File: config.mk
export PLATFORM = asap7
export DESIGN_NAME = guess_engine
export DESIGN_NICKNAME = d
export VERILOG_FILES = /design/src/rtl/guess_engine.sv
export SDC_FILE = /design/constraint.sdc
export NUM_CORES = 1
export LEC_CHECK = 0
export BUFFER_PORTS_ARGS = -buffer_cell BUFx3_ASAP7_75t_R
export CAP_MARGIN = 10
export CORE_UTILIZATION = 46
export CORNER = BC
export DETAILED_ROUTE_END_ITERATION = 8
export HOLD_SLACK_MARGIN = 2.0
export PLACE_DENSITY = 0.68
export SETUP_SLACK_MARGIN = 5.0
export SLEW_MARGIN = 40
export SYNTH_ARGS = -nofsm -noshare
export SYNTH_HDL_FRONTEND = slang
export SYNTH_SLANG_ARGS = --single-unit
export TNS_END_PERCENT = 20
File: constraint.sdc
# times in ps, capacitances in fF
create_clock -name clk -period 310 [get_ports clk]
set_clock_uncertainty 5 [all_clocks]
set_input_delay 46.5 -clock clk [delete_from_list [all_inputs] [get_ports clk]]
set_output_delay 46.5 -clock clk [all_outputs]
set_load 10 [all_outputs]
File: src/rtl/guess_engine.sv
// guess_engine
//
// Number-guessing core. A free-running 16-bit Galois LFSR supplies candidate
// secrets. A new round starts on genrand. Candidates outside 1..MAX_VAL-1 are
// rejected, and the next LFSR value is tried on the following cycle. During
// play, each rising edge of enter submits guess. The open window (ll, hl) then
// shrinks toward the secret until the player wins or runs out of attempts.
//
// Ports
//   clk        : single clock, all state on the rising edge
//   rst        : asynchronous active-low reset
//   genrand    : level, start a new round (also abandons a round in progress)
//   enter      : level from the debounced button; its rising edge submits guess
//   guess      : player's guess, WIDTH bits, unsigned
//   ll, hl     : current exclusive low / high window limits
//   tries_left : attempts remaining in this round
//   ready      : high while waiting for a guess
//   outrange   : the last checked guess fell outside (ll, hl)
//   done       : round won
//   lose       : round lost
//   secret     : the secret while done or lose, otherwise 0

module guess_engine #(
  parameter int           WIDTH     = 7,
  parameter int           MAX_VAL   = 99,
  parameter int           MAX_TRIES = 7,
  parameter logic [15:0]  SEED      = 16'hACE1,
  localparam int          TW        = $clog2(MAX_TRIES + 1)
) (
  input  logic             clk,
  input  logic             rst,
  input  logic             genrand,
  input  logic             enter,
  input  logic [WIDTH-1:0] guess,
  output logic [WIDTH-1:0] ll,
  output logic [WIDTH-1:0] hl,
  output logic [TW-1:0]    tries_left,
  output logic             ready,
  output logic             outrange,
  output logic             done,
  output logic             lose,
  output logic [WIDTH-1:0] secret
);

  localparam logic [WIDTH-1:0] MAX_V = WIDTH'(MAX_VAL);
  localparam logic [TW-1:0]    MAX_T = TW'(MAX_TRIES);

  typedef enum logic [2:0] {
    IDLE  = 3'd0,
    GEN   = 3'd1,
    PLAY  = 3'd2,
    CHECK = 3'd3,
    WIN   = 3'd4,
    LOSE  = 3'd5
  } state_t;

  state_t           state;
  logic [15:0]      lfsr;
  logic             enter_q;
  logic [WIDTH-1:0] guess_r;
  logic [WIDTH-1:0] secret_r;

  logic             enter_rise;
  logic [WIDTH-1:0] cand;
  logic             cand_ok;
  logic             g_out;
  logic [TW-1:0]    tries_dec;

  // Galois step for x^16+x^14+x^13+x^11+1: shift right, fold in the tap mask
  // whenever the bit shifted out was set.
  function automatic logic [15:0] lfsr_step(input logic [15:0] s);
    logic [15:0] n;
    n = s >> 1;
    if (s[0]) n = n ^ 16'hB400;
    return n;
  endfunction

  assign enter_rise = enter & ~enter_q;
  assign cand       = lfsr[WIDTH-1:0];
  assign cand_ok    = (cand != '0) && (cand < MAX_V);
  // The window is exclusive on both sides, so the limits themselves are out.
  assign g_out      = (guess_r <= ll) || (guess_r >= hl);
  // Saturating decrement; a round never reaches CHECK with zero tries left,
  // but the guard keeps the counter from wrapping regardless.
  assign tries_dec  = (tries_left != '0) ? (tries_left - TW'(1)) : '0;

  always_ff @(posedge clk or negedge rst) begin
    if (!rst) begin
      state      <= IDLE;
      lfsr       <= SEED;
      enter_q    <= 1'b0;
      guess_r    <= '0;
      secret_r   <= '0;
      ll         <= '0;
      hl         <= MAX_V;
      tries_left <= MAX_T;
      ready      <= 1'b0;
      outrange   <= 1'b0;
      done       <= 1'b0;
      lose       <= 1'b0;
      secret     <= '0;
    end else begin
      // The LFSR and the enter history run in every state, so the secret
      // depends on how many cycles elapsed before genrand.
      lfsr    <= lfsr_step(lfsr);
      enter_q <= enter;

      case (state)
        IDLE: begin
          if (genrand) begin
            state <= GEN;
            ready <= 1'b0;
          end
        end

        GEN: begin
          ll         <= '0;
          hl         <= MAX_V;
          tries_left <= MAX_T;
          outrange   <= 1'b0;
          done       <= 1'b0;
          lose       <= 1'b0;
          secret     <= '0;
          if (cand_ok) begin
            secret_r <= cand;
            state    <= PLAY;
            ready    <= 1'b1;
          end
        end

        PLAY: begin
          // genrand wins over a simultaneous enter edge.
          if (genrand) begin
            state <= GEN;
            ready <= 1'b0;
          end else if (enter_rise) begin
            guess_r <= guess;
            state   <= CHECK;
            ready   <= 1'b0;
          end
        end

        CHECK: begin
          if (genrand) begin
            state <= GEN;
            ready <= 1'b0;
          end else if (g_out) begin
            outrange <= 1'b1;
            state    <= PLAY;
            ready    <= 1'b1;
          end else if (guess_r == secret_r) begin
            outrange <= 1'b0;
            done     <= 1'b1;
            secret   <= secret_r;
            state    <= WIN;
          end else begin
            if (guess_r < secret_r) ll <= guess_r;
            else                    hl <= guess_r;
            tries_left <= tries_dec;
            outrange   <= 1'b0;
            if (tries_dec == '0) begin
              lose   <= 1'b1;
              secret <= secret_r;
              state  <= LOSE;
            end else begin
              state <= PLAY;
              ready <= 1'b1;
            end
          end
        end

        WIN, LOSE: begin
          if (genrand) begin
            state <= GEN;
            ready <= 1'b0;
          end
        end

        default: begin
          state <= IDLE;
          ready <= 1'b0;
        end
      endcase
    end
  end

endmodule
; Word level (Yosys, flattened, before mapping)
; Cells that the tools add are included.
[op_classes]
reduce_logical = 19
order_cmp = 4
n_bitwise = 4
addsub = 1
mux = 51
eq_ne = 19
[ops]
columns = op, count
row1 = 7-bit two-way mux, 12
row2 = 7-bit one-hot mux with 2 select lines, 3
row3 = 3-bit two-way mux, 12
row4 = 5-bit AND reduction, 4
row5 = 1-bit two-way mux, 17
row6 = 16-bit two-way mux, 1
row7 = 2-bit != test (second input constant), 8
row8 = 3-bit one-hot mux with 4 select lines, 1
row9 = 4-bit AND reduction, 3
row10 = 4-bit != test (second input constant), 2
row11 = 7-bit == test, 1
row12 = 7-bit greater-or-equal comparator, 1
row13 = 7-bit less-or-equal comparator, 1
row14 = 7-bit < comparator, 1
row15 = 7-bit < comparator (second input constant), 1
row16 = 7-bit nonzero test, 1
row17 = 3-bit by 2-bit == test with 1-bit output (second input constant), 2
row18 = 3-bit == test (second input constant), 2
row19 = 3-bit logical NOT, 2
row20 = 3-bit != test (second input constant), 2
row21 = 1-bit one-hot mux with 2 select lines, 3
row22 = 3-bit one-hot mux with 2 select lines, 1
row23 = 3-bit AND reduction, 2
row24 = 3-bit inverter with 4-bit output, 1
row25 = other kinds (12), 14
[totals]
input_bits = 11
output_inout_bits = 28
word_cells = 111
register_bits = 62

; Logic depth before layout (Yosys ltp)
; Gate-level depths: netlist of the first run.
[depth]
ltp_word = 8
mapped_depth = 10
depth_no_buf = 7

; Worst setup path before layout of the first run
; Ideal clock, no wire load.
[synth_path]
kind = register to register
start = register hl[0]
end = register ll[0]
path_buffers = 2
stages_incl_launch_ff = 10
path_slack_ps = 44.0
setup_ps = 15.5
required_ps = 289.5
t_arrival_ps = 245.4
period_less_slack_ps = 266.0
cell_sequence = DFFASRHQNx1 -> INVx1 -> OA211x2 -> OA22x2 -> OR4x1 -> AND3x2 -> BUFx6f -> AO21x1 -> BUFx6f -> OAI22x1
[synth_via]
elab_chain_cells = 4
[synth_rtl]
columns = item, line_no
row1 = from (decl), 36  ; output logic [WIDTH-1:0] hl,
row2 = from (signal assigned), 158  ; else hl <= guess_r;
row3 = 7-bit greater-or-equal comparator, 82  ; assign g_out = (guess_r <= ll) || (guess_r >= hl);
row4 = 1-bit logical OR, 82
row5 = 2-bit != test (no line), --
row6 = 5-bit AND reduction (no line), --
row7 = to (signal assigned), 157  ; if (guess_r < secret_r) ll <= guess_r;
row8 = to (decl), 35  ; output logic [WIDTH-1:0] ll,
; Every way passes these cells.
; A chain may end at the register's enable or synchronous reset.

; Final worst setup path of the first run
[layout_path]
start = register guess_r[3]
end = register ll[3]
[layout_via]
elab_chain_cells = 5
[layout_rtl]
columns = item, line_no
row1 = from (decl), 60  ; logic [WIDTH-1:0] guess_r;
row2 = from (signal assigned), 137  ; guess_r <= guess;
row3 = branches (longest 5 deep; another with 7-bit less-or-equal comparator), --
; Parallel ways; which one is timed is not known. The select of a mux whose other input is x is not followed.

==> results.tsv, run 1 <==
stage	metric	value	unit
clocking	post-cts resize count	0	
clocking	postcts setup bufs	0	
synthesis	Mapped Area	47.9	µm²
floorplan	CORE AREA	101	µm²
synthesis	Post-synth top cells	62 x DFFASRHQNx1, 56 x INVx1, 25 x OA21x2, 21 x AO21x1, 16 x NAND2x1	
floorplan	Die Wd	12.2	µm
pwr	VDD IR-drop max	4.43	mV
timing	RSZ-0062 raised after global routing	no	
clocking	CTS Sinks	62	
timing	setup TNS	0	ps
setup_path	critical path's slowest cell	DFFASRHQNx1	
cells_and_area	synth-to-layout area growth	18.7	%
floorplan	die height	12.2	µm
timing	Final Hold Vio Count	0	
grt	vias in the first global route	2967	
cells_and_area	fill cell count	543	
routing	wire length on M2	347	µm
placement	Inst Count DP	472	
routing	routed vias	3248	
grt	total track usage	0.0767	
routing	DRT iter0 DRCs	99	
timing	Worst Max-Slew Pin Slew	174	ps
grt	first-pass GRT wire length	1460	µm
pwr	Pwr Density	10300	mW/mm²
routing	Top Layer Used	M5	
clocking	worst skew pair latency	47	ps
synthesis	Syn Inst Count	312	
setup_path	CP top delay family	compound AO/OA/AOI/OAI gates	
cells_and_area	post-route insts no fill	497	
synthesis	Synth Flop Type	DFFASRHQNx1	
setup_path	peak fanout along the critical path	13	
timing	Final WS setup	33.0	ps
synthesis	Async SR Flop Fraction	1.00	
routing	via density per instance	6.54	
timing	Pins Over Slew Limit	0	
setup_path	Crit. End Element	register	
placement	Detailed Place HPWL	665	µm
pwr	Leak	29.4	nW
routing	M4 routed WL	71	µm
routing	DR WL M3	446	µm
synthesis	most frequent cell after synthesis	DFFASRHQNx1	
synthesis	largest area contributor in the netlist	DFFASRHQNx1	
cells_and_area	share of cells above drive strength 1	0.336	
routing	Final ANT Viol Nets	0	
synthesis	sequential share of the synthesized area	0.491	
setup_path	crit path launch type	register	
setup_path	WS Path Type	reg2reg	
placement	dpl ws	38.1	ps
synthesis	FF+latch count, synth	62	
timing	Min Clock Period, post-route	277	ps
placement	RD Place Congestion	0.534	
setup_path	Cell Chain, Critical Path	AND2x2, OA222x2, AND4x2, AOI221x1, AND3x2, AO21x1, OAI22x1	
clocking	# H-tree levels	3	
clocking	CTS clk-pin slew, worst paths	27	ps
timing	period utilization	0.894	
setup_path	Arr. time, crit path	305	ps
timing	Final Setup Violations	0	
flow_run	max cap viols	0	
hold_path	worst min path class	in2async	
setup_path	Data required, critical path	338	ps
clocking	Max clock buf depth	2	
run_status	outcome	complete, no violations	
clocking	# hold bufs at CTS	2	
setup_path	worst path bufs/invs	0	
cells_and_area	ANT cells	0	
routing	post-DR wirelength/cell	1.81	µm
floorplan	Initial Util	0.472	
grt	gr ovfl total	0	
synthesis	synthesis warning total	1	
synthesis	Yosys top cell area share	0.491	
timing	Fmax	3610	MHz
timing	Slew headroom	0.456	
synthesis	synth top area cells	DFFASRHQNx1 49%, OA21x2 5.3%, INVx1 5.1%	
routing	routed wire length	898	µm
placement	IO buf count	38	
floorplan	Cell Rows	37	
clocking	CTS Buf Count	9	
routing	# DRC	0	
routing	Pre-antenna DRT Iters	3	
clocking	Clock Tree Root	BUFx2	
clocking	CTS tree	done	
setup_path	CP peak stage delay	71	ps
grt	pin count of the biggest net entering global routing	63	
floorplan	die area	149	µm²
synthesis	syn avg cell area	0.154	µm²
floorplan	IO Pins	39	
cells_and_area	Final nets	429	
synthesis	Cell variety after synth	40	
## flip-flops by register name, indices dropped and copies added, names as in the netlist, 3 cells and up
signal      flops
guess_r         7
hl              7
lfsr           16
ll              7
secret          7
secret_r        7
state           3
tries_left      3
## metrics by stage
step / hold WS, ps / area, µm² / power (mW) / utilization
floorplan: 15.7 / 50.6 / 0.376 / -
global placement: 26.2 / 54.8 / 0.389 / 0.540
detailed placement: 26.8 / 54.8 / 0.390 / 0.540
CTS: 3.72 / 56.3 / 0.586 / 0.555
global route: 12.3 / 56.8 / 0.606 / 0.561
finish: 12.8 / 56.8 / 0.585 / 0.561
## logic make-up after synthesis
| kind of cell | Yosys count | share of synthesized area |
|---|---|---|
| and+or+nand+nor | 60 | 0.123 |
| other | 1 | 0.000913 |
| xor gates and xnor gates | 15 | 0.0502 |
| adders and majority gates | 1 | 0.00274 |
| DFF | 62 | 0.491 |
| AOI/OAI and AO/OA | 98 | 0.243 |
| buffers and inverters | 75 | 0.0892 |
## area by class of cell
| type | count | area, µm² | area share |
|---|---|---|---|
| sequential | 62 | 23.5 | 0.413 |
| multi-input combinational | 174 | 20.1 | 0.353 |
| timing repair buffer | 53 | 4.51 | 0.0793 |
| tie | 62 | 2.71 | 0.0477 |
| inverter | 56 | 2.45 | 0.0431 |
| tap | 74 | 2.16 | 0.0380 |
| clock buffer | 10 | 0.889 | 0.0156 |
| clock inverter | 6 | 0.539 | 0.00949 |
## power breakdown
| group | internal [mW] | switching [mW] |
|---|---|---|
| logic | 0.0631 | 0.115 |
| clock network | 0.0739 | 0.125 |
| registers | 0.201 | 0.00643 |
| total | 0.338 | 0.247 |
## final timing paths
check / from / end / slack, ps / depth (start not counted)
min in group clk: enter / enter_q / 16 / 3
min: rst / lfsr[12] / 13 / 1
max: guess_r[3] / ll[3] / 33 / 7
max reg2reg: guess_r[3] / ll[3] / 33 / 7
max in group asynchronous: rst / hl[5] / 213 / 1
min reg2reg: lfsr[8] / lfsr[7] / 25 / 1
## layout by cell type (no fill, tap or decap), drive strengths merged, types with 2 or more instances in the layout
master	instances
TIEHI	62
AO221	2
AOI21	2
OA211	6
XOR2	5
AND5	2
OA222	3
AOI22	5
INV	62
AND2	9
OR4	2
OR2	2
OR3	6
OA21	25
OAI21	8
BUF	63
AO22	7
NAND3	3
OR5	2
OAI22	15
NAND2	16
XNOR2	10
AND4	5
NOR2	8
AND3	5
AO21	21
DFFASRHQN	62
## layer usage
| metal | GRT usage | vias to the layer above |
|---|---|---|
| M2 | 0.181 | 1829 |
| M6 | 0 | 0 |
| M1 | - | 1203 |
| M3 | 0.147 | 181 |
| M7 | 0 | - |
| M5 | 0.0315 | 0 |
| M4 | 0.0182 | 35 |
Note: power is estimated with default switching activity, not from simulation.
==> run 2: changes to the inputs <==
- CORE_MARGIN: unset -> 2
==> results.tsv, run 2 (synthesized netlist as in run 1, its figures left out) <==
stage	metric	value	unit
setup_path	worst reg-to-reg path cell count	7	
timing	Worst Max-Slew Pin Slew	186	ps
routing	DR WL M3	474	µm
floorplan	Cell Rows	37	
timing	worst hold slack	7.54	ps
routing	Final ANT Viol Nets	0	
timing	Final WS setup	34.1	ps
timing	Fmax	3620	MHz
setup_path	origin of the critical flop-to-flop path	guess_r[3]	
timing	Final Hold Vio Count	0	
flow_run	max cap viols	0	
setup_path	Worst R2R Setup Slack	34	ps
cells_and_area	Largest register FFs	16	
cells_and_area	share of cells above drive strength 1	0.326	
hold_path	Hold Crit Endpoint	guess_r[2]	
timing	Min Clock Period, post-route	276	ps
clocking	Max clock buf depth	2	
setup_path	worst path bufs/invs	0	
cells_and_area	Storage cell area	23.5	µm²
setup_path	reg-to-reg endpoint	ll[1]	
clocking	post-cts resize count	0	
setup_path	Arr. time, crit path	303	ps
grt	gr ovfl total	0	
timing	setup TNS	0	ps
clocking	postcts setup bufs	0	
placement	dpl ws	37.8	ps
placement	RD Place Congestion	0.546	
routing	wire length on M2	346	µm
routing	DRT iter0 DRCs	118	
routing	routed wire length	946	µm
grt	total track usage	0.0587	
cells_and_area	ANT cells	0	
floorplan	Initial Util	0.472	
floorplan	Die Wd	14.2	µm
timing	RSZ-0062 raised after global routing	no	
setup_path	Levels on crit path	7	
floorplan	CORE AREA	101	µm²
grt	pin count of the biggest net entering global routing	63	
setup_path	critical path's slowest cell	DFFASRHQNx1	
pwr	VDD IR-drop max	4.17	mV
floorplan	die area	202	µm²
hold_path	hold depth	2	
cells_and_area	synth-to-layout area growth	18.0	%
clocking	CTS Buf Count	9	
clocking	# H-tree levels	3	
timing	period utilization	0.890	
placement	IO buf count	38	
routing	Top Layer Used	M5	
routing	via density per instance	6.63	
grt	vias in the first global route	3005	
floorplan	die height	14.2	µm
clocking	CTS clk-pin slew, worst paths	24	ps
setup_path	Cell Chain, Critical Path	AND2x2, OA222x2, AND4x2, AOI221x1, AND3x2, AO21x1, OAI22x1	
hold_path	min-delay src	guess[2]	
routing	routed vias	3256	
routing	Pre-antenna DRT Iters	4	
pwr	Pwr Density	10400	mW/mm²
setup_path	Crit. End Element	register	
cells_and_area	Top reg by flops	lfsr	
setup_path	WS Path Type	reg2reg	
clocking	CTS tree	done	
clocking	worst skew pair latency	46	ps
timing	Slew headroom	0.419	
timing	Pins Over Slew Limit	0	
setup_path	Data required, critical path	337	ps
cells_and_area	multi-input logic area	20.1	µm²
routing	# DRC	0	
grt	first-pass GRT wire length	1510	µm
floorplan	IO Pins	39	
setup_path	peak fanout along the critical path	13	
cells_and_area	most frequent cells in the layout	62 x DFFASRHQNx1, 62 x TIEHIx1, 56 x INVx1	
clocking	CTS Sinks	62	
setup_path	CP top delay family	compound AO/OA/AOI/OAI gates	
routing	M4 routed WL	83	µm
hold_path	worst min path class	in2reg	
setup_path	CP peak stage delay	71	ps
run_status	outcome	complete, no violations	
setup_path	crit path launch type	register	
cells_and_area	fill cell count	564	
pwr	Leak	29.3	nW
placement	Detailed Place HPWL	713	µm
clocking	Clock Tree Root	BUFx2	
cells_and_area	Final nets	424	
timing	Final Setup Violations	0	
routing	post-DR wirelength/cell	1.93	µm
## run 2: worst max-delay path by stage
stage                           from     to  slack [ps]
final                     guess_r[3]  ll[1]          34
after global routing      guess_r[3]  ll[1]          27
after CTS                 guess_r[3]  ll[1]          35
after detailed placement  guess_r[3]  ll[1]          38
after global placement    guess_r[3]  ll[3]          40
after floorplan                hl[0]  ll[0]          44
## run 2: report_power, final
part	switching, mW	internal (mW)	total, mW	leakage (nW)
Combinational	0.114	0.0616	0.176	21.6
Sequential	0.00645	0.201	0.208	6.66
Clock	0.102	0.101	0.203	1.05
Total	0.223	0.364	0.587	29.3
## run 2: layout make-up
class | instances | area share
flip-flops and latches | 62 | 0.416
multi-input cells | 174 | 0.355
repair buffers | 48 | 0.0737
tie cells | 62 | 0.0480
inverters | 56 | 0.0433
well taps | 74 | 0.0382
clock buffers | 15 | 0.0258
## run 2: metrics by stage
stage | util | area (µm²) | power [mW] | instances
floorplan | - | 50.6 | 0.376 | 373
global placement | 0.542 | 54.9 | 0.389 | 474
detailed placement | 0.542 | 54.9 | 0.389 | 474
CTS | 0.557 | 56.5 | 0.589 | 490
global route | 0.558 | 56.5 | 0.608 | 491
finish | 0.558 | 56.5 | 0.587 | 491
## run 2: per-layer routing
| layer | vias to the layer above | global-route usage |
|---|---|---|
| M7 | - | 0 |
| M6 | 0 | 0 |
| M5 | 0 | 0.0230 |
| M4 | 43 | 0.0147 |
| M3 | 205 | 0.117 |
| M2 | 1816 | 0.132 |
| M1 | 1192 | - |
## run 2: what timing repair did
item                       4_1_cts  5_1_grt
hold buffers                     1        1
setup endpoints to repair        0        0
hold endpoints to repair         1        1
==> run 3: changes to the inputs <==
- BUFFER_PORTS_ARGS: -buffer_cell BUFx3_ASAP7_75t_R -> -buffer_cell BUFx2_ASAP7_75t_R
==> results.tsv, run 3 (synthesized netlist as in run 1, its figures left out) <==
stage	metric	value	unit
run_status	outcome	complete, no violations	
timing	Final WS setup	33.6	ps
timing	Final Setup Violations	0	
flow_run	max cap viols	0	
cells_and_area	share of cells above drive strength 1	0.336	
routing	post-DR wirelength/cell	1.89	µm
placement	dpl ws	40.4	ps
routing	DRT iter0 DRCs	97	
timing	Fmax	3620	MHz
routing	DR WL M3	474	µm
floorplan	Initial Util	0.472	
cells_and_area	most frequent cells in the layout	62 x DFFASRHQNx1, 62 x TIEHIx1, 56 x INVx1	
setup_path	peak fanout along the critical path	13	
timing	Min Clock Period, post-route	276	ps
placement	IO buf count	38	
cells_and_area	Largest register FFs	16	
timing	Slew headroom	0.446	
clocking	CTS tree	done	
setup_path	Data required, critical path	339	ps
placement	Inst Count DP	475	
placement	Detailed Place HPWL	711	µm
clocking	CTS Sinks	62	
setup_path	WS Path Type	reg2reg	
pwr	Pwr Density	10300	mW/mm²
timing	RSZ-0062 raised after global routing	no	
routing	routed vias	3239	
routing	via density per instance	6.52	
grt	first-pass GRT wire length	1480	µm
cells_and_area	synth-to-layout area growth	17.6	%
clocking	# H-tree levels	3	
setup_path	Cell Chain, Critical Path	AND2x2, OA222x2, AND4x2, AOI221x1, AND3x2, AO21x1, OAI22x1	
floorplan	IO Pins	39	
timing	Final Hold Vio Count	0	
routing	routed wire length	941	µm
clocking	post-cts resize count	0	
floorplan	Cell Rows	37	
setup_path	Arr. time, crit path	305	ps
floorplan	CORE AREA	101	µm²
grt	gr ovfl total	0	
timing	setup TNS	0	ps
setup_path	crit path launch type	register	
routing	Pre-antenna DRT Iters	2	
clocking	CTS Buf Count	9	
routing	wire length on M2	355	µm
routing	Final ANT Viol Nets	0	
pwr	VDD IR-drop max	3.70	mV
cells_and_area	Final nets	429	
timing	Pins Over Slew Limit	0	
floorplan	die area	202	µm²
routing	# DRC	0	
timing	period utilization	0.892	
clocking	worst skew pair latency	47	ps
cells_and_area	Top reg by flops	lfsr	
timing	Worst Max-Slew Pin Slew	177	ps
cells_and_area	ANT cells	0	
cells_and_area	post-route insts no fill	497	
setup_path	critical path's slowest cell	DFFASRHQNx1	
floorplan	die height	14.2	µm
clocking	Clock Tree Root	BUFx2	
clocking	Max clock buf depth	2	
grt	pin count of the biggest net entering global routing	43	
routing	M4 routed WL	75	µm
grt	vias in the first global route	2907	
routing	Top Layer Used	M5	
cells_and_area	fill cell count	557	
floorplan	Die Wd	14.2	µm
setup_path	CP peak stage delay	71	ps
pwr	Leak	28.3	nW
hold_path	worst min path class	in2reg	
placement	RD Place Congestion	0.551	
grt	total track usage	0.0581	
setup_path	Crit. End Element	register	
clocking	CTS clk-pin slew, worst paths	27	ps
## run 3: changes by cell type in the layout (fill, tap and decap cells not counted), sizes merged
cell  change
INV       +6
## run 3: critical path: cells and delay by family, from the launching register on
| family | cells | cell delay, ps |
|---|---|---|
| AO/OA/AOI/OAI | 4 | 103 |
| AND/OR/NAND/NOR | 3 | 79 |
| flip-flops | 1 | 71 |
## run 3: area by class of cell
cell class                 count  area (µm²)  share of cell area
tap                           74        2.16              0.0383
sequential                    62        23.5               0.417
clock inverter                 6       0.539             0.00958
tie                           62        2.71              0.0481
timing repair buffer          53        3.99              0.0709
inverter                      56        2.45              0.0435
multi-input combinational    174        20.1               0.357
clock buffer                  10       0.889              0.0158
## run 3: routing by layer
layer  global-route usage  vias to the layer above
M1                      -                     1203
M2                  0.131                     1811
M3                  0.114                      181
M4                 0.0185                       44
M5                 0.0211                        0
M6                      0                        0
M7                      0                        -
## run 3: power breakdown
part | internal, mW | total [mW] | switching (mW)
sequential | 0.201 | 0.207 | 0.00639
clock | 0.0741 | 0.201 | 0.127
combinational | 0.0599 | 0.173 | 0.113
## run 3: stage by stage
step	hold WS (ps)	power (mW)	cell area (µm²)	util
after floorplan	15.7	0.376	50.6	-
after global placement	26.3	0.386	54.5	0.537
after detailed placement	26.6	0.386	54.5	0.537
after CTS	2.22	0.582	56.0	0.552
after global routing	2.07	0.605	56.3	0.555
final	5.91	0.581	56.3	0.555
## run 3: repair_timing
| action | in CTS | in global routing |
|---|---|---|
| hold endpoints to repair | 1 | 5 |
| hold buffers | 1 | 5 |
| setup buffers | 0 | 0 |
## run 3: path summary, 6_finish.rpt
path | startpoint | slack [ps] | depth (start not counted) | end
hold reg to reg | lfsr[15] | 25 | 1 | lfsr[14]
min in group asynchronous | rst | 16 | 1 | hl[2]
setup reg to reg | guess_r[3] | 34 | 7 | ll[2]
setup / recovery | guess_r[3] | 34 | 7 | ll[2]
hold / removal | guess[5] | 6 | 2 | guess_r[5]
max in group asynchronous | rst | 208 | 1 | lfsr[7]
